Note: the PDK is modified. The flow below ran on IHP SG13G2 with a modified .lib file, in which the cells' delays, pin capacitances and power were randomly rescaled. The results are therefore not those of the original IHP SG13G2. The other PDK files (.lef, .gds, wire RC) are unchanged.

`config.mk`:
```
export PLATFORM = ihp-sg13g2
export DESIGN_NAME = reminder_scheduler
export DESIGN_NICKNAME = d
export VERILOG_FILES = /design/src/rtl/reminder_scheduler.sv
export SDC_FILE = /design/constraint.sdc
export NUM_CORES = 1
export LEC_CHECK = 0
export ABC_AREA = 1
export BUFFER_PORTS_ARGS = -buffer_cell sg13g2_buf_2
export CAP_MARGIN = 15
export CORE_MARGIN = 18
export CORE_UTILIZATION = 29
export CTS_BUF_LIST = sg13g2_buf_8
export DETAILED_ROUTE_END_ITERATION = 16
export LIB_FILES = /design/modified/sg13g2_stdcell_typ_1p20V_25C.lib
export PLACE_DENSITY_LB_ADDON = 0.12
export SLEW_MARGIN = 5
export SYNTH_ARGS = -nofsm -noshare
export SYNTH_HDL_FRONTEND = slang
export SYNTH_SLANG_ARGS = --single-unit
export TNS_END_PERCENT = 20
```
`constraint.sdc`:
```
create_clock -name clk -period 1 [get_ports clk]
set_clock_uncertainty 0.2 [all_clocks]
set_input_delay 0.25 -clock clk [delete_from_list [all_inputs] [get_ports clk]]
set_output_delay 0.25 -clock clk [all_outputs]
set_load 0.01 [all_outputs]
```
`src/rtl/reminder_scheduler.sv`:
```
// Hydration reminder scheduler: BCD minute countdown, alert with escalation,
// snooze, and a saturating BCD tally of acknowledged drinks.
//
// state  | meaning
// IDLE   | reminders disarmed, outputs quiet
// COUNT  | counting down the interval in BCD minutes
// ALERT  | reminder raised, waiting for ack/snooze, escalation timer running
// SNOOZE | counting down the snooze period, alert suppressed
module reminder_scheduler #(
  parameter int unsigned INTERVAL_MIN      = 45,
  parameter int unsigned SNOOZE_MIN        = 10,
  parameter int unsigned ALERT_TIMEOUT_MIN = 5
) (
  input  logic       clk,
  input  logic       reset,
  input  logic       minTick,
  input  logic       enable,
  input  logic       ack,
  input  logic       snooze,
  input  logic       loadInterval,
  input  logic [7:0] intervalBcd,
  output logic       alert,
  output logic       escalate,
  output logic [7:0] minsLeftBcd,
  output logic [7:0] drinkCount,
  output logic [1:0] state
);

  typedef enum logic [1:0] {
    S_IDLE   = 2'b00,
    S_COUNT  = 2'b01,
    S_ALERT  = 2'b10,
    S_SNOOZE = 2'b11
  } state_e;

  localparam logic [3:0] INT_TENS = 4'(INTERVAL_MIN / 10);
  localparam logic [3:0] INT_ONES = 4'(INTERVAL_MIN % 10);
  localparam logic [3:0] SNZ_TENS = 4'(SNOOZE_MIN / 10);
  localparam logic [3:0] SNZ_ONES = 4'(SNOOZE_MIN % 10);
  localparam logic [7:0] INTERVAL_BCD = {INT_TENS, INT_ONES};
  localparam logic [7:0] SNOOZE_BCD   = {SNZ_TENS, SNZ_ONES};
  localparam logic [6:0] TIMEOUT      = 7'(ALERT_TIMEOUT_MIN);

  state_e     state_q, state_d;
  logic [7:0] remaining_q, remaining_d;
  logic [7:0] interval_q, interval_d;
  logic [7:0] drink_q, drink_d;
  logic [6:0] timer_q, timer_d;
  logic       escalate_q, escalate_d;
  logic       alert_q, alert_d;
  logic       load_ok;

  function automatic logic [7:0] bcd_dec(input logic [7:0] v);
    if (v[3:0] == 4'd0) bcd_dec = {v[7:4] - 4'd1, 4'd9};
    else                bcd_dec = {v[7:4], v[3:0] - 4'd1};
  endfunction

  function automatic logic [7:0] bcd_inc_sat(input logic [7:0] v);
    if (v == 8'h99)          bcd_inc_sat = v;
    else if (v[3:0] == 4'd9) bcd_inc_sat = {v[7:4] + 4'd1, 4'd0};
    else                     bcd_inc_sat = {v[7:4], v[3:0] + 4'd1};
  endfunction

  assign load_ok = loadInterval && (intervalBcd[7:4] <= 4'd9) &&
                   (intervalBcd[3:0] <= 4'd9) && (intervalBcd != 8'h00);

  // The reload paths read interval_q, so a load on the same edge is seen
  // only from the next reload onward.
  always_comb begin
    interval_d = load_ok ? intervalBcd : interval_q;
  end

  always_comb begin
    state_d     = state_q;
    remaining_d = remaining_q;
    drink_d     = drink_q;
    timer_d     = timer_q;
    escalate_d  = escalate_q;

    if (!enable) begin
      state_d     = S_IDLE;
      remaining_d = 8'h00;
      timer_d     = 7'd0;
      escalate_d  = 1'b0;
    end else begin
      case (state_q)
        S_IDLE: begin
          state_d     = S_COUNT;
          remaining_d = interval_q;
        end
        S_COUNT: begin
          if (ack) begin
            remaining_d = interval_q;
          end else if (snooze) begin
            state_d = S_COUNT;
          end else if (minTick) begin
            if (remaining_q == 8'h01) begin
              state_d     = S_ALERT;
              remaining_d = 8'h00;
              timer_d     = 7'd0;
              escalate_d  = 1'b0;
            end else begin
              remaining_d = bcd_dec(remaining_q);
            end
          end
        end
        S_ALERT: begin
          if (ack) begin
            state_d     = S_COUNT;
            remaining_d = interval_q;
            drink_d     = bcd_inc_sat(drink_q);
            timer_d     = 7'd0;
            escalate_d  = 1'b0;
          end else if (snooze) begin
            state_d     = S_SNOOZE;
            remaining_d = SNOOZE_BCD;
            timer_d     = 7'd0;
            escalate_d  = 1'b0;
          end else if (minTick) begin
            timer_d    = (timer_q < TIMEOUT) ? timer_q + 7'd1 : timer_q;
            escalate_d = (timer_d >= TIMEOUT);
          end
        end
        S_SNOOZE: begin
          if (ack) begin
            state_d     = S_COUNT;
            remaining_d = interval_q;
            drink_d     = bcd_inc_sat(drink_q);
          end else if (minTick) begin
            if (remaining_q == 8'h01) begin
              state_d     = S_ALERT;
              remaining_d = 8'h00;
              timer_d     = 7'd0;
              escalate_d  = 1'b0;
            end else begin
              remaining_d = bcd_dec(remaining_q);
            end
          end
        end
        default: begin
          state_d     = S_IDLE;
          remaining_d = 8'h00;
          timer_d     = 7'd0;
          escalate_d  = 1'b0;
        end
      endcase
    end

    alert_d = (state_d == S_ALERT);
  end

  always_ff @(posedge clk) begin
    if (!reset) begin
      state_q     <= S_IDLE;
      remaining_q <= 8'h00;
      interval_q  <= INTERVAL_BCD;
      drink_q     <= 8'h00;
      timer_q     <= 7'd0;
      escalate_q  <= 1'b0;
      alert_q     <= 1'b0;
    end else begin
      state_q     <= state_d;
      remaining_q <= remaining_d;
      interval_q  <= interval_d;
      drink_q     <= drink_d;
      timer_q     <= timer_d;
      escalate_q  <= escalate_d;
      alert_q     <= alert_d;
    end
  end

  assign state       = state_q;
  assign alert       = alert_q;
  assign escalate    = escalate_q;
  assign minsLeftBcd = remaining_q;
  assign drinkCount  = drink_q;

endmodule

```
`ihp-sg13g2_excerpts/config.mk`:
```
# Excerpt of ihp-sg13g2/config.mk
# The design's config.mk overrides what is set with ?=.
export DONT_USE_CELLS += \
sg13g2_lgcp_1 \
sg13g2_sighold \
sg13g2_slgcp_1 \
sg13g2_dfrbp_2
export IO_PLACER_V ?= Metal2
export IO_PLACER_H ?= Metal3
export CORE_MARGIN ?= 17.5
export PLACE_DENSITY ?= 0.65
export MIN_ROUTING_LAYER    ?= Metal2
export MAX_ROUTING_LAYER    ?= Metal5
```
`ihp-sg13g2_excerpts/tech.lef`:
```
# Excerpt of ihp-sg13g2/lef/sg13g2_tech.lef
LAYER Metal1
  TYPE ROUTING ;
  DIRECTION HORIZONTAL ;
  PITCH 0.42 ;
  WIDTH 0.16 ;
END Metal1
LAYER Metal2
  TYPE ROUTING ;
  DIRECTION VERTICAL ;
  PITCH 0.48 ;
  WIDTH 0.20 ;
END Metal2
LAYER Metal3
  TYPE ROUTING ;
  DIRECTION HORIZONTAL ;
  PITCH 0.42 ;
  WIDTH 0.20 ;
END Metal3
LAYER Metal4
  TYPE ROUTING ;
  DIRECTION VERTICAL ;
  PITCH 0.48 ;
  WIDTH 0.20 ;
END Metal4
LAYER Metal5
  TYPE ROUTING ;
  DIRECTION HORIZONTAL ;
  PITCH 0.42 ;
  WIDTH 0.20 ;
END Metal5
# Excerpt of ihp-sg13g2/lef/sg13g2_stdcell.lef
SITE CoreSite
  CLASS CORE ;
  SIZE 0.48 BY 3.78 ;
END CoreSite
```
`ihp-sg13g2_excerpts/setRC.tcl`:
```
# Excerpt of ihp-sg13g2/setRC.tcl
# Resistance in kohm and capacitance in pF, per um of wire. Final timing uses extracted values instead.
set_layer_rc -layer Metal2 -resistance 2.53519E-03 -capacitance 1.69121E-04
set_layer_rc -layer Metal3 -resistance 1.54329E-03 -capacitance 1.82832E-04
set_layer_rc -layer Metal4 -resistance 6.31424E-04 -capacitance 1.66454E-04
set_layer_rc -layer Metal5 -resistance 6.84051E-04 -capacitance 8.57431E-05
set_wire_rc -signal -resistance 2.07259E-03 -capacitance 1.73072E-04
set_wire_rc -clock -resistance 2.48603E-03 -capacitance 1.44812E-04
```
`ihp-sg13g2_excerpts/modified/cells.lib`:
```
/* modified .lib: these are not the original PDK's values */
/* Excerpt of the modified library that the flow read. It holds, for a selection of cell families,
   the type with the most total area after synthesis of the first run. Some cells of the worst setup
   path after synthesis of the first run are included. Some of that path's arcs have their delay
   table, with only the index points near the path's slews and loads. Further tables are examples,
   with their first few index points only. Other cells, attributes and tables are omitted. */
/* /design/modified/sg13g2_stdcell_typ_1p20V_25C.lib (modified) */
library (sg13g2_stdcell_typ_1p20V_25C) {
  delay_model : table_lookup;
  capacitive_load_unit (1,pf);
  leakage_power_unit : "1pW";
  time_unit : "1ns";
  voltage_unit : "1V";
  nom_voltage : 1.2;
  power_lut_template (POWER_7x7ds1) {
    variable_1 : input_transition_time;
    variable_2 : total_output_net_capacitance;
  }
  lu_table_template (TIMING_DELAY_7x7ds1) {
    variable_1 : input_net_transition;
    variable_2 : total_output_net_capacitance;
  }
  power_lut_template (passive_POWER_7x1ds1) {
    variable_1 : input_transition_time;
  }
  cell (sg13g2_a21oi_1) {
    area : 9.072;
    cell_leakage_power : 101.885;
    pin (Y) {
      direction : "output";
      function : "!((A1*A2)+B1)";
      timing () {
        related_pin : "A1";
        timing_sense : negative_unate;
        timing_type : combinational;
        cell_rise (TIMING_DELAY_7x7ds1) {
          index_1 ("0.0186, 0.0966");
          index_2 ("0.001, 0.0234");
          values ( \
            "0.0398737, 0.151898", \
            "0.0617506, 0.179488" \
          );
        }
      }
    }
    pin (A1) {
      direction : "input";
      capacitance : 0.00295364;
    }
    pin (A2) {
      direction : "input";
      capacitance : 0.0029885;
    }
    pin (B1) {
      direction : "input";
      capacitance : 0.00282072;
    }
  }
  cell (sg13g2_buf_4) {
    area : 14.5152;
    cell_leakage_power : 323.86;
    pin (X) {
      direction : "output";
      function : "A";
      timing () {
        related_pin : "A";
        timing_sense : positive_unate;
        timing_type : combinational;
        cell_rise (TIMING_DELAY_7x7ds1) {
          index_1 ("0.0186, 0.0966");
          index_2 ("0.001, 0.0936");
          values ( \
            "0.0481866, 0.099601", \
            "0.0765422, 0.128761" \
          );
        }
      }
    }
    pin (A) {
      direction : "input";
      capacitance : 0.0044796;
    }
  }
  cell (sg13g2_dfrbpq_1) {
    area : 48.9888;
    cell_leakage_power : 469.675;
    pin (Q) {
      direction : "output";
      function : "IQ";
      timing () {
        related_pin : "CLK";
        timing_sense : non_unate;
        timing_type : rising_edge;
        cell_rise (TIMING_DELAY_7x7ds1) {
          index_1 ("0.0186, 0.0966");
          index_2 ("0.001, 0.0234");
          values ( \
            "0.103166, 0.146227", \
            "0.127963, 0.171403" \
          );
        }
      }
    }
    pin (CLK) {
      direction : "input";
      capacitance : 0.00332362;
      internal_power () {
        rise_power (passive_POWER_7x1ds1) {
          index_1 ("0.0186, 0.0966");
          values ( \
            "0.0138085, 0.0133256" \
          );
        }
      }
    }
    pin (D) {
      direction : "input";
      capacitance : 0.00170354;
    }
    pin (RESET_B) {
      direction : "input";
      capacitance : 0.00610399;
    }
    ff (IQ,IQN) {
      clear : "RESET_B'";
      clocked_on : "CLK";
      next_state : "D";
    }
  }
  cell (sg13g2_inv_1) {
    area : 5.4432;
    cell_leakage_power : 73.0837;
    pin (Y) {
      direction : "output";
      function : "!(A)";
      timing () {
        related_pin : "A";
        timing_sense : negative_unate;
        timing_type : combinational;
        cell_fall (TIMING_DELAY_7x7ds1) {
          index_1 ("0.0186, 0.0966");
          index_2 ("0.001, 0.0234");
          values ( \
            "0.0188896, 0.0685408", \
            "0.0377, 0.111957" \
          );
        }
      }
      internal_power () {
        related_pin : "A";
        rise_power (POWER_7x7ds1) {
          index_1 ("0.0186, 0.0966, 0.174");
          index_2 ("0.001, 0.0234");
          values ( \
            "0.00209535, 0.00269449", \
            "0.00209473, 0.00236097", \
            "0.00234793, 0.00228411" \
          );
        }
      }
    }
    pin (A) {
      direction : "input";
      capacitance : 0.00278143;
    }
  }
  cell (sg13g2_inv_2) {
    area : 7.2576;
    pin (Y) {
      direction : "output";
      function : "!(A)";
      timing () {
        related_pin : "A";
        timing_sense : negative_unate;
        timing_type : combinational;
        cell_rise (TIMING_DELAY_7x7ds1) {
          index_1 ("0.0186, 0.0966");
          index_2 ("0.001, 0.0468");
          values ( \
            "0.0169877, 0.080087", \
            "0.0319803, 0.12038" \
          );
        }
      }
    }
    pin (A) {
      direction : "input";
      capacitance : 0.00550463;
    }
  }
  cell (sg13g2_nand2_1) {
    area : 7.2576;
    cell_leakage_power : 109.682;
    pin (Y) {
      direction : "output";
      function : "!(A*B)";
      internal_power () {
        related_pin : "B";
        rise_power (POWER_7x7ds1) {
          index_1 ("0.0186, 0.0966, 0.174");
          index_2 ("0.001, 0.0234, 0.039");
          values ( \
            "0.00216751, 0.00233145, 0.00230402", \
            "0.001998, 0.00218019, 0.00218596", \
            "0.00212727, 0.00211166, 0.0021529" \
          );
        }
      }
    }
    pin (A) {
      direction : "input";
      capacitance : 0.0026262;
    }
    pin (B) {
      direction : "input";
      capacitance : 0.00271009;
    }
  }
  cell (sg13g2_nand2b_1) {
    area : 9.072;
    pin (Y) {
      direction : "output";
      function : "!(!A_N*B)";
      timing () {
        related_pin : "B";
        timing_sense : negative_unate;
        timing_type : combinational;
        cell_fall (TIMING_DELAY_7x7ds1) {
          index_1 ("0.0186, 0.0966");
          index_2 ("0.001, 0.0234, 0.039");
          values ( \
            "0.0264988, 0.0927542, 0.137523", \
            "0.0428184, 0.117576, 0.162993" \
          );
        }
      }
    }
    pin (A_N) {
      direction : "input";
      capacitance : 0.00204038;
    }
    pin (B) {
      direction : "input";
      capacitance : 0.00275309;
    }
  }
  cell (sg13g2_nor2_1) {
    area : 7.2576;
    cell_leakage_power : 62.1926;
    pin (Y) {
      direction : "output";
      function : "!(A+B)";
    }
    pin (A) {
      direction : "input";
      capacitance : 0.00334475;
    }
    pin (B) {
      direction : "input";
      capacitance : 0.00321097;
    }
  }
  cell (sg13g2_nor3_1) {
    area : 9.072;
    pin (Y) {
      direction : "output";
      function : "!(A+B+C)";
      timing () {
        related_pin : "C";
        timing_sense : negative_unate;
        timing_type : combinational;
        cell_rise (TIMING_DELAY_7x7ds1) {
          index_1 ("0.0186, 0.0966");
          index_2 ("0.001, 0.0234");
          values ( \
            "0.0555197, 0.258462", \
            "0.0807273, 0.288173" \
          );
        }
      }
    }
    pin (A) {
      direction : "input";
      capacitance : 0.00331208;
    }
    pin (B) {
      direction : "input";
      capacitance : 0.00332449;
    }
    pin (C) {
      direction : "input";
      capacitance : 0.00318864;
    }
  }
  cell (sg13g2_o21ai_1) {
    area : 9.072;
    cell_leakage_power : 129.173;
    pin (Y) {
      direction : "output";
      function : "!((A1+A2)*B1)";
      timing () {
        related_pin : "A1";
        timing_sense : negative_unate;
        timing_type : combinational;
        cell_rise (TIMING_DELAY_7x7ds1) {
          index_1 ("0.0186, 0.0966");
          index_2 ("0.001, 0.0234, 0.039");
          values ( \
            "0.0528048, 0.176665, 0.261477", \
            "0.0753252, 0.202265, 0.287301" \
          );
        }
      }
    }
    pin (A1) {
      direction : "input";
      capacitance : 0.00340527;
    }
    pin (A2) {
      direction : "input";
      capacitance : 0.00337401;
    }
    pin (B1) {
      direction : "input";
      capacitance : 0.00324173;
    }
  }
  cell (sg13g2_or2_1) {
    area : 9.072;
    cell_leakage_power : 150.512;
    pin (X) {
      direction : "output";
      function : "(A+B)";
      timing () {
        related_pin : "A";
        timing_sense : positive_unate;
        timing_type : combinational;
        cell_rise (TIMING_DELAY_7x7ds1) {
          index_1 ("0.0186, 0.0966");
          index_2 ("0.001, 0.0234");
          values ( \
            "0.037202, 0.0807451", \
            "0.0617301, 0.105618" \
          );
        }
      }
    }
    pin (A) {
      direction : "input";
      capacitance : 0.0029625;
    }
    pin (B) {
      direction : "input";
      capacitance : 0.00275654;
    }
  }
  cell (sg13g2_tiehi) {
    area : 7.2576;
    cell_leakage_power : 87.0991;
    pin (L_HI) {
      direction : "output";
      function : "1";
    }
  }
  cell (sg13g2_xnor2_1) {
    area : 14.5152;
    cell_leakage_power : 192.819;
    pin (Y) {
      direction : "output";
      function : "!(A^B)";
      timing () {
        related_pin : "A";
        timing_sense : non_unate;
        timing_type : combinational;
        cell_rise (TIMING_DELAY_7x7ds1) {
          index_1 ("0.0186, 0.0966, 0.174");
          index_2 ("0.001, 0.0234");
          values ( \
            "0.0467806, 0.160317", \
            "0.0704665, 0.187981", \
            "0.0851806, 0.211876" \
          );
        }
      }
    }
    pin (A) {
      direction : "input";
      capacitance : 0.00489096;
    }
    pin (B) {
      direction : "input";
      capacitance : 0.00442683;
    }
  }
}
```
(results with the modified .lib)
[The excerpt's cells in the synthesized netlist of the first run]
Cells by type
  dfrbpq_1: count 35, area 1714.6 um^2
  nand2_1: count 71, area 515.3 um^2
  inv_1: count 57, area 310.3 um^2
  o21ai_1: count 19, area 172.4 um^2
  nand2b_1: count 14, area 127.0 um^2
  nor2_1: count 11, area 79.8 um^2
  inv_2: count 9, area 65.3 um^2
  a21oi_1: count 4, area 36.3 um^2
  xnor2_1: count 2, area 29.0 um^2
  or2_1: count 2, area 18.1 um^2
  buf_4: count 1, area 14.5 um^2
  nor3_1: count 1, area 9.1 um^2
  tiehi: count 1, area 7.3 um^2
  other types (14): count 73, area 729.4 um^2
  total: count 300, area 3828.4 um^2

[Worst setup path after synthesis of the first run, arc by arc]
Ideal clock, no wire load.
Launch
  kind: input port to flip-flop
  input arrival: 0.2500 ns
Arc by arc
  inv_2: pins A -> Y, edges fall -> rise, input slew 0.0000 ns, fanout 2, load capacitance 0.0057 pF, cell delay 0.0192 ns, output arrival 0.2692 ns
  nand2b_1: pins B -> Y, edges rise -> fall, input slew 0.0150 ns, fanout 2, load capacitance 0.0057 pF, cell delay 0.0395 ns, output arrival 0.3088 ns
  nor3_1: pins C -> Y, edges fall -> rise, input slew 0.0333 ns, fanout 1, load capacitance 0.0026 pF, cell delay 0.0753 ns, output arrival 0.3841 ns
  nand3_1: pins A -> Y, edges rise -> fall, input slew 0.0761 ns, fanout 6, load capacitance 0.0155 pF, cell delay 0.1096 ns, output arrival 0.4937 ns
  nand3_1: pins A -> Y, edges fall -> rise, input slew 0.1076 ns, fanout 1, load capacitance 0.0047 pF, cell delay 0.0456 ns, output arrival 0.5393 ns
  buf_4: pins A -> X, edges rise -> rise, input slew 0.0352 ns, fanout 9, load capacitance 0.0330 pF, cell delay 0.0721 ns, output arrival 0.6113 ns
  nand2b_1: pins B -> Y, edges rise -> fall, input slew 0.0340 ns, fanout 1, load capacitance 0.0026 pF, cell delay 0.0345 ns, output arrival 0.6459 ns
  nand3_1: pins A -> Y, edges fall -> rise, input slew 0.0223 ns, fanout 1, load capacitance 0.0028 pF, cell delay 0.0224 ns, output arrival 0.6683 ns
  inv_1: pins A -> Y, edges rise -> fall, input slew 0.0257 ns, fanout 1, load capacitance 0.0017 pF, cell delay 0.0223 ns, output arrival 0.6906 ns
At the end point
  arrival: 0.6906 ns
  data required time: 0.7239 ns
  slack: 0.0334 ns

(results with the modified .lib)
==> results of run 1 <==
==> cell type report <==
class | count | area, um^2 | share of cell area
Clock buffer | 9 | 212.3 | 0.04174
Clock inverter | 5 | 27.22 | 0.005351
Inverter | 67 | 386.5 | 0.07599
Multi-Input combinational cell | 194 | 1695 | 0.3332
Sequential cell | 35 | 1716 | 0.3375
Tie cell | 35 | 254.0 | 0.04995
Timing Repair Buffer | 91 | 794.7 | 0.1563
==> report_power, final <==
part           internal, mW  total (mW)  switching, mW
sequential             2.43        2.44         0.0182
combinational         0.143       0.306          0.163
clock                 0.884        1.36          0.478
==> per-stage QoR <==
step	setup TNS [ns]	instances
floorplan	0	334
global placement	-0.9838	411
detailed placement	-1.205	411
CTS	0	429
global route	-0.4474	436
finish	0	436
==> synth_stat cells, drive strengths merged <==
library cell,instances
tiehi,1
o21ai,19
nand3b,1
xor2,2
a21oi,4
nor2,14
nand2b,15
dfrbpq,35
inv,67
a221oi,1
nand2,77
or2,3
a21o,1
nor3,2
xnor2,2
buf,3
nand3,46
nand4,7
==> routing by layer <==
metal   wire length, um  share of wire  vias to the layer above  track usage
Metal3             3557           0.48                       29      0.08465
Metal5                0              0                        -            0
Metal2             3744           0.50                      841       0.1102
Metal1                -              -                     1208            -
Metal4              129          0.017                        0            0
==> final timing paths <==
check	slack, ns	from	end
min reg2reg	0.02	interval_q[0]	interval_q[0]
max reg2reg	0.03	minsLeftBcd[5]	minsLeftBcd[7]
min	0.02	interval_q[0]	interval_q[0]
max	0.03	minsLeftBcd[5]	minsLeftBcd[7]
==> critical path: cells and delay by family, from the launching register on <==
family	cells	cell delay [ns]
flops	1	0.12
simple gates	7	0.50
buf+inv	1	0.06
==> state kept, by name, summed over array words and instances (netlist names) <==
signal and cells:
drinkCount 8, escalate 1, interval_q 8, state 2
minsLeftBcd 8, alert 1, timer_q 7
==> cell families after synthesis <==
logic type,count (synthesis),share of synthesized area
flip-flops,35,0.4479
AO/OA/AOI/OAI,25,0.06161
AND/OR/NAND/NOR,165,0.3645
XOR/XNOR,4,0.01517
other,1,0.001896
buffers and inverters,70,0.1090
==> what timing repair did <==
action | in CTS | in global routing
endpoints found under the setup margin | 0 | 15
setup buffers | 0 | 7
hold buffers | 4 | 0
gates resized for setup | 0 | 2
endpoints found under the hold margin | 4 | 0
==> metrics.cfg, run 1 <==
[final_layout]
design_area_um2=5086
drive_gt1_frac=0.1674
nets=448
area_growth_pct=32.84
diodes=0
nFillCells=877
final_core_util=0.3926
final_cell_mix=nand2_1 (71), inv_1 (62), buf_1 (47)
final_common_cell=nand2_1

[critical_path]
cpPeakStageDelay_ns=0.12
cp.arrival_ns=0.81
r2r_cells=8
worstPathCellList=nor2_2 > nand3_1 > buf_1 > nor2_2 > nand2b_2 > nand2_2 > nor2_1 > nor2_1
worst_ep_required_time_ns=0.84
cp_max_fo=5
cpMaxStageDelayCell=dfrbpq_2
crit_type=flop to flop
critPathCaptureType=flop
cp-start-kind=flop

[clocking]
clock_latency_ns=0.12
htreeDepth=3
cts_tree=built
cts_root_buf=buf_8
cts_buffer_depth=2
cts.clk_slew.worst_paths_ns=0.02
clkSinkCount=35
cts_made_buffers=9

[power_and_ir_drop]
p_leak_nw=730.0
vdd_drop_max_mv=26.32
power-per-cell-area_nw_per_um2=808.7
p_total_mw=4.113

[place]
dp_slack_ns=-0.07076
dpl.hpwl_um=5800
portBuffers=34
placed_area_um2=4723
gp_congestion=0.5035

[sta]
fin_crit_ns=0.9715
finalSetupViolCount=0
fin_ws_ns=0.02852
drv_fanout=0
worstMarginPinSlew_ns=0.1585
slew_headroom=0.9368
hold_violations=0
slew_violations=0
rsz0062_at_grt=true
fmax_mhz=1029
whs_ns=0.01576
finalCritPeriodShare=0.9715

[yosys]
netlist_area_um2=3828
synth_top_area_frac=0.4479
netlist_instances=300
yosys_warnings=1
ys_seq_elements=35
avgSynthCellArea_um2=12.76
ys_seq_area_frac=0.4479
synth_cell_type_count=27
synth_area_leaders=dfrbpq_1 (45%), nand2_1 (13%), nand3_1 (11%), inv_1 (8.1%), o21ai_1 (4.5%)
synth_top_area_cell=dfrbpq_1

[floorplan]
io_pins=35
rows=30
core_um2=12950
die_area_um2=22770
dieWidth_um=150.9
die_h_um=150.9
initial_core_util=0.2955
tap_cells=0

[drt]
viasPerCell=4.766
first_pass_iters=4
drc=0
drt-total-wl_um=7431
first_iter_violations=73
final_antenna_net_count=0
wl_per_cell_um=17.04
vias=2078

[outcome]
status=complete, no violations

[grt]
first_global_vias=2190
grt-ovfl-total=0
grt_max_degree=9
grt_pass1_wl_um=12330
grt_use_total=0.04807
antenna_found_initial=0

[job]
maxCapViolations=0

[hold_path]
hold_path_depth=2
hold_path.class=flop to flop

No activity file was read; power rests on OpenSTA's default activity.
==> run 2: changes to the inputs <==
--- a/config.mk
+++ b/config.mk
@@ -8,7 +8,7 @@
 export ABC_AREA = 1
 export BUFFER_PORTS_ARGS = -buffer_cell sg13g2_buf_2
 export CAP_MARGIN = 15
-export CORE_MARGIN = 18
+export CORE_MARGIN = 30
 export CORE_UTILIZATION = 29
 export CTS_BUF_LIST = sg13g2_buf_8
 export DETAILED_ROUTE_END_ITERATION = 16
(results with the modified .lib)
==> run 2 against run 1 <==
Compared with the run above:
- routed wire length grew 3.4%
- sequential share of layout area up 0.19 points
- largest power group unchanged
- maximum frequency grew 1.1%
- final cell count is 0.69% lower
- first-iteration DRC count grew 22%
- total power shrank 0.40%
- critical endpoint is now minsLeftBcd[4]
- critical path type unchanged
- die area increased by 34%
- clock-buffer cell count is the same
- cell area is 0.36% lower
- critical path depth is 1 higher
==> metrics.cfg, run 2 (same netlist as run 1, synthesis figures left out) <==
[floorplan]
die_h_um=174.9  ; was 150.9 um
die_area_um2=30590  ; was 22770 um^2
dieWidth_um=174.9  ; was 150.9 um
initial_core_util=0.2955  ; unchanged
rows=30  ; unchanged
core_um2=12950  ; unchanged
io_pins=35  ; unchanged
tap_cells=0  ; unchanged

[clocking]
cts.clk_slew.worst_paths_ns=0.02  ; about the same
cts_made_buffers=9  ; unchanged
htreeDepth=3  ; unchanged
cts_buffer_depth=2  ; unchanged
cts_root_buf=buf_8  ; unchanged
clkSinkCount=35  ; unchanged
cts_tree=built  ; unchanged
clock_latency_ns=0.12  ; about the same

[critical_path]
critPathCaptureType=flop  ; unchanged
cpPeakStageDelay_ns=0.12  ; about the same
path_delay_family=simple AND/OR/NAND/NOR gates  ; unchanged
cp-start-kind=flop  ; unchanged
worstPathCellList=nor2_2 > nand3_1 > buf_1 > nor2_2 > nand2b_2 > nand2_2 > nand2b_1 > nand3_1 > inv_1  ; was nor2_2 > nand3_1 > buf_1 > nor2_2 > nand2b_2 > nand2_2 > nor2_1 > nor2_1
worst-path-buf-inv=2  ; was 1
worst_ep_required_time_ns=0.84  ; about the same
cp.arrival_ns=0.80  ; was 0.81 ns
cp_max_fo=5  ; unchanged
crit_type=flop to flop  ; unchanged
cpMaxStageDelayCell=dfrbpq_2  ; unchanged

[final_layout]
stdcell_count=433  ; was 436
nets=445  ; was 448
nFillCells=901  ; was 877
final_common_cell=nand2_1  ; unchanged
final_cell_mix=nand2_1 (71), inv_1 (62), nand3_1 (46)  ; was nand2_1 (71), inv_1 (62), buf_1 (47)
final_core_util=0.3912  ; was 0.3926
area_growth_pct=32.37  ; was 32.84%
drive_gt1_frac=0.1755  ; was 0.1674
diodes=0  ; unchanged
design_area_um2=5068  ; was 5086 um^2

[drt]
first_iter_violations=89  ; was 73
vias=2064  ; was 2078
first_pass_iters=4  ; unchanged
viasPerCell=4.767  ; was 4.766
final_antenna_net_count=0  ; unchanged
wl_per_cell_um=17.74  ; was 17.04 um
drc=0  ; unchanged
drt-total-wl_um=7680  ; was 7431 um

[sta]
fin_crit_ns=0.9608  ; was 0.9715 ns
worstMarginPinSlew_ns=0.1968  ; was 0.1585 ns
fmax_mhz=1041  ; was 1029 MHz
whs_ns=0.008310  ; was 0.01576 ns
slew_violations=0  ; unchanged
finalSetupViolCount=0  ; unchanged
fin_ws_ns=0.03920  ; was 0.02852 ns
rsz0062_at_grt=true  ; unchanged
finalCritPeriodShare=0.9608  ; was 0.9715
slew_headroom=0.9215  ; was 0.9368
drv_fanout=0  ; unchanged
hold_violations=0  ; unchanged

[place]
portBuffers=34  ; unchanged
gp_congestion=0.5160  ; was 0.5035
placed_area_um2=4687  ; was 4723 um^2
dp_slack_ns=-0.06154  ; was -0.07076 ns
place.detailed.instances=408  ; was 411
dpl.hpwl_um=6071  ; was 5800 um

[grt]
grt_pass1_wl_um=12410  ; was 12330 um
antenna_found_initial=0  ; unchanged
grt-ovfl-total=0  ; unchanged
grt_use_total=0.03585  ; was 0.04807
grt_max_degree=9  ; unchanged
first_global_vias=2215  ; was 2190

[power_and_ir_drop]
vdd_drop_max_mv=7.183  ; was 26.32 mV
power-per-cell-area_nw_per_um2=808.4  ; was 808.7 nW/um^2
p_leak_nw=726.4  ; was 730.0 nW

[job]
maxCapViolations=0  ; unchanged

[hold_path]
hold_path.class=flop to flop  ; unchanged

[outcome]
status=complete, no violations  ; unchanged

## run 2: repair_timing
item,4_1_cts,5_1_grt
setup buffers,0,7
endpoints found under the hold margin,4,0
resized for setup,0,4
hold buffers,4,0
endpoints found under the setup margin,0,15
## run 2: final timing paths
| kind | to | start | slack (ns) | cells after the start |
|---|---|---|---|---|
| worst max-delay path | minsLeftBcd[4] | minsLeftBcd[5] | 0.04 | 9 |
| worst min-delay path | interval_q[0] | interval_q[0] | 0.008 | 2 |
| worst max register to register | minsLeftBcd[4] | minsLeftBcd[5] | 0.04 | 9 |
| worst min register to register | interval_q[0] | interval_q[0] | 0.008 | 2 |
## run 2: stage by stage
stage	power (mW)	TNS [ns]
after detailed placement	2.743	-1.037
final	4.096	0
after global routing	4.245	-0.3653
after floorplan	2.625	0
after global placement	2.744	-1.088
after CTS	4.130	0
## run 2: routing by layer
layer | part of all wire | wire length (um) | track usage | vias to the layer above
Metal1 | - | - | - | 1194
Metal2 | 0.50 | 3859 | 0.08018 | 860
Metal3 | 0.49 | 3799 | 0.06461 | 10
Metal4 | 0.0027 | 21 | 0 | 0
Metal5 | 0 | 0 | 0 | -
## run 2: cell type report
class	count	area, um^2	share of cell area
clock buffer	9	212.3	0.04189
clock inverter	5	27.22	0.005371
inverter	67	386.5	0.07626
multi-input combinational	194	1693	0.3340
sequential	35	1720	0.3394
tie	35	254.0	0.05013
timing repair buffer	88	774.7	0.1529
## run 2: power by group
| group | switching, mW | internal [mW] |
|---|---|---|
| combinational | 0.160 | 0.141 |
| clock | 0.467 | 0.883 |
| sequential | 0.0168 | 2.43 |
## run 2: worst register-to-register path, stage delays in order (launching register included)
cell	delay [ns]
dfrbpq_2	0.12
nor2_2	0.08
nand3_1	0.09
buf_1	0.07
nor2_2	0.07
nand2b_2	0.08
nand2_2	0.06
nand2b_1	0.03
nand3_1	0.05
inv_1	0.03
==> run 3: changes to the inputs <==
--- a/config.mk
+++ b/config.mk
@@ -5,11 +5,10 @@
 export SDC_FILE = /design/constraint.sdc
 export NUM_CORES = 1
 export LEC_CHECK = 0
-export ABC_AREA = 1
 export BUFFER_PORTS_ARGS = -buffer_cell sg13g2_buf_2
 export CAP_MARGIN = 15
 export CORE_MARGIN = 30
-export CORE_UTILIZATION = 29
+export CORE_UTILIZATION = 30
 export CTS_BUF_LIST = sg13g2_buf_8
 export DETAILED_ROUTE_END_ITERATION = 16
 export LIB_FILES = /design/modified/sg13g2_stdcell_typ_1p20V_25C.lib
(results with the modified .lib)
==> run 3 against run 2 <==
Compared with the run above:
- the run now ends with negative setup slack unresolved
- via count fell by 12%
- routed wire length shrank 3.0%
- final cell count decreased by 16%
- utilization is 4.1 points higher
- flip-flop and latch count did not move
- non-clock buffer count grew 14
- critical path depth decreased by 1
- clock power about the same
- sequential power hardly changed
- largest cell class is now multi-input gates
- largest power group unchanged
==> metrics.cfg, run 3 <==
[sta]
fin_crit_ns=1.093  ; was 0.9608 ns
rsz0062_at_grt=true  ; unchanged
finalSetupTns_ns=-0.6044  ; was 0 ns
fin_ws_ns=-0.09329  ; was 0.03920 ns
finalCritPeriodShare=1.093  ; was 0.9608
hold_violations=0  ; unchanged
slew_headroom=0.9046  ; was 0.9215
slew_violations=0  ; unchanged
worstMarginPinSlew_ns=0.2392  ; was 0.1968 ns
drv_fanout=0  ; unchanged
finalSetupViolCount=15  ; was 0
fmax_mhz=914.7  ; was 1041 MHz

[yosys]
netlist_area_um2=3500  ; was 3828 um^2
synth_most_common_cell=dfrbpq_1  ; was nand2_1
synth_cell_type_count=32  ; was 27
synth_top_area_cell=dfrbpq_1  ; unchanged
ys_seq_area_frac=0.4899  ; was 0.4479
netlist_instances=218  ; was 300
synth_area_leaders=dfrbpq_1 (49%), a21oi_1 (6.2%), mux2_1 (3.6%), nor2_1 (3.5%), and2_1 (3.1%)  ; was dfrbpq_1 (45%), nand2_1 (13%), nand3_1 (11%), inv_1 (8.1%), o21ai_1 (4.5%)
synth_top_area_frac=0.4899  ; was 0.4479
netlist_top_cells_count=dfrbpq_1 (35), a21oi_1 (24), nor2_1 (17)  ; was nand2_1 (71), inv_1 (57), nand3_1 (46)
yosys_warnings=1  ; unchanged
avgSynthCellArea_um2=16.05  ; was 12.76 um^2
ys_seq_elements=35  ; unchanged
synth_ff_type=dfrbpq_1  ; unchanged

[floorplan]
tap_cells=0  ; unchanged
die_h_um=168.0  ; was 174.9 um
die_area_um2=28230  ; was 30590 um^2
io_pins=35  ; unchanged
rows=28  ; was 30
dieWidth_um=168.0  ; was 174.9 um
core_um2=11380  ; was 12950 um^2
initial_core_util=0.3076  ; was 0.2955

[critical_path]
cp-start-kind=flop  ; unchanged
worstSetupStartpoint=minsLeftBcd[7]  ; was minsLeftBcd[5]
crit_type=flop to flop  ; unchanged
endpoint=minsLeftBcd[6]  ; was minsLeftBcd[4]
r2r_setup_slack_ns=-0.09  ; was 0.04 ns
cp.arrival_ns=0.94  ; was 0.80 ns
r2r-start=minsLeftBcd[7]  ; was minsLeftBcd[5]
worst_ep_required_time_ns=0.84  ; about the same
r2r_cells=8  ; was 9
cp_max_fo=8  ; was 5
critPathCaptureType=flop  ; unchanged
reg2reg_to=minsLeftBcd[6]  ; was minsLeftBcd[4]

[outcome]
violations=negative setup slack
status=finished with violations  ; was complete, no violations

[clocking]
htreeDepth=3  ; unchanged
clkSinkCount=35  ; unchanged
cts_made_buffers=9  ; unchanged
cts.clk_slew.worst_paths_ns=0.02  ; about the same
cts_tree=built  ; unchanged
clock_latency_ns=0.12  ; about the same
cts_root_buf=buf_8  ; unchanged
cts_buffer_depth=2  ; unchanged
hold_buffers=0  ; was 4

[final_layout]
drive_gt1_frac=0.2155  ; was 0.1755
design_area_um2=4921  ; was 5068 um^2
nFillCells=735  ; was 901
final_common_cell=buf_1  ; was nand2_1
area_growth_pct=40.59  ; was 32.37%
nets=374  ; was 445
final_cell_mix=buf_1 (57), buf_2 (40), tiehi (35)  ; was nand2_1 (71), inv_1 (62), nand3_1 (46)
diodes=0  ; unchanged

[grt]
grt_use_total=0.03844  ; was 0.03585
grt_pass1_wl_um=12050  ; was 12410 um
metal3_usage=0.06308  ; was 0.06461
metal4_usage=0  ; unchanged
grt.busiest_layer=Metal2  ; unchanged
first_global_vias=2005  ; was 2215
grt-ovfl-total=0  ; unchanged
grt_use_metal2=0.09396  ; was 0.08018
antenna_found_initial=0  ; unchanged
grt_max_degree=9  ; unchanged

[drt]
first_iter_violations=85  ; was 89
drc=0  ; unchanged
wl_per_cell_um=20.57  ; was 17.74 um
final_antenna_net_count=0  ; unchanged
first_pass_iters=4  ; unchanged
vias=1814  ; was 2064
drt-total-wl_um=7447  ; was 7680 um
viasPerCell=5.011  ; was 4.767

[power_and_ir_drop]
vdd_drop_max_mv=7.556  ; was 7.183 mV
p_leak_nw=601.8  ; was 726.4 nW
p_total_mw=4.044  ; was 4.096 mW
power-per-cell-area_nw_per_um2=821.7  ; was 808.4 nW/um^2

[place]
dpl.hpwl_um=5989  ; was 6071 um
gp_congestion=0.4970  ; was 0.5160
portBuffers=34  ; unchanged
placed_area_um2=4525  ; was 4687 um^2

[job]
maxCapViolations=0  ; unchanged

[hold_path]
hold_path.class=flop to flop  ; unchanged

run 3: changes by cell type after synthesis, moves of 8 or more:
cell,previous run,this run
nor2b_1,0,8
nand2_1,71,9
inv_2,9,0
nand3_1,46,8
inv_1,57,15
and2_1,0,12
a21oi_1,4,24
run 3: stage by stage:
step | hold slack (ns) | util | std cells | worst slack [ns]
after global placement | 0.0004340 | 0.3976 | 347 | -0.1652
after global routing | 0.01601 | 0.4324 | 362 | -0.1479
final | 0.003678 | 0.4324 | 362 | -0.09329
after detailed placement | 0.0005692 | 0.3976 | 347 | -0.1693
after floorplan | -0.009871 | - | 252 | -0.1240
after CTS | 0.006570 | 0.4270 | 362 | -0.09020
run 3: critical path, stage by stage (launching register included):
cell and delay (ns):
dfrbpq_2 0.12, nor4_2 0.13, buf_2 0.08, buf_2 0.05, nand3_1 0.06, a221oi_1 0.14
buf_4 0.10, and2_1 0.10, nor3_2 0.03
run 3: per-layer routing:
layer   routed length, um  vias to the layer above
Metal5                  0                        -
Metal4                 56                        0
Metal3               3283                       14
Metal2               4107                      753
Metal1                  -                     1047
run 3: what timing repair did:
item / in CTS / in global routing
setup buffers: 1 / 0
pin swaps: 14 / 10
resized for setup: 10 / 13
endpoints found under the setup margin: 23 / 32
run 3: final cells by class:
class,count,area [um^2],area share
Timing Repair Buffer,102,898.1,0.1825
Tie cell,35,254.0,0.05162
Clock buffer,9,212.3,0.04314
Sequential cell,35,1722,0.3499
Multi-Input combinational cell,161,1725,0.3507
Inverter,15,81.65,0.01659
Clock inverter,5,27.22,0.005531
run 3: worst min-delay path by stage:
stage                     startpoint    endpoint  cells after the start
after global placement    timer_q[6]  timer_q[6]                      1
after CTS                 timer_q[3]  timer_q[3]                      1
after detailed placement  timer_q[5]  timer_q[5]                      1
final                     timer_q[3]  timer_q[3]                      1
after floorplan           timer_q[6]  timer_q[6]                      1
after global routing      timer_q[4]  timer_q[4]                      1
run 3: cell families (layout without fill, tap and decap cells):
group,after synthesis,after routing,synth area share
muxes,7,7,0.03629
DFF,35,35,0.4899
AOI/OAI and AO/OA,52,52,0.1513
and+or+nand+nor,97,97,0.2639
buffers and inverters,21,131,0.03577
xor gates and xnor gates,5,5,0.02074
other,1,35,0.002074
run 3: power breakdown:
group | switching [mW] | internal, mW
clock network | 0.449 | 0.882
registers | 0.0132 | 2.40
logic | 0.140 | 0.154
total | 0.601 | 3.44
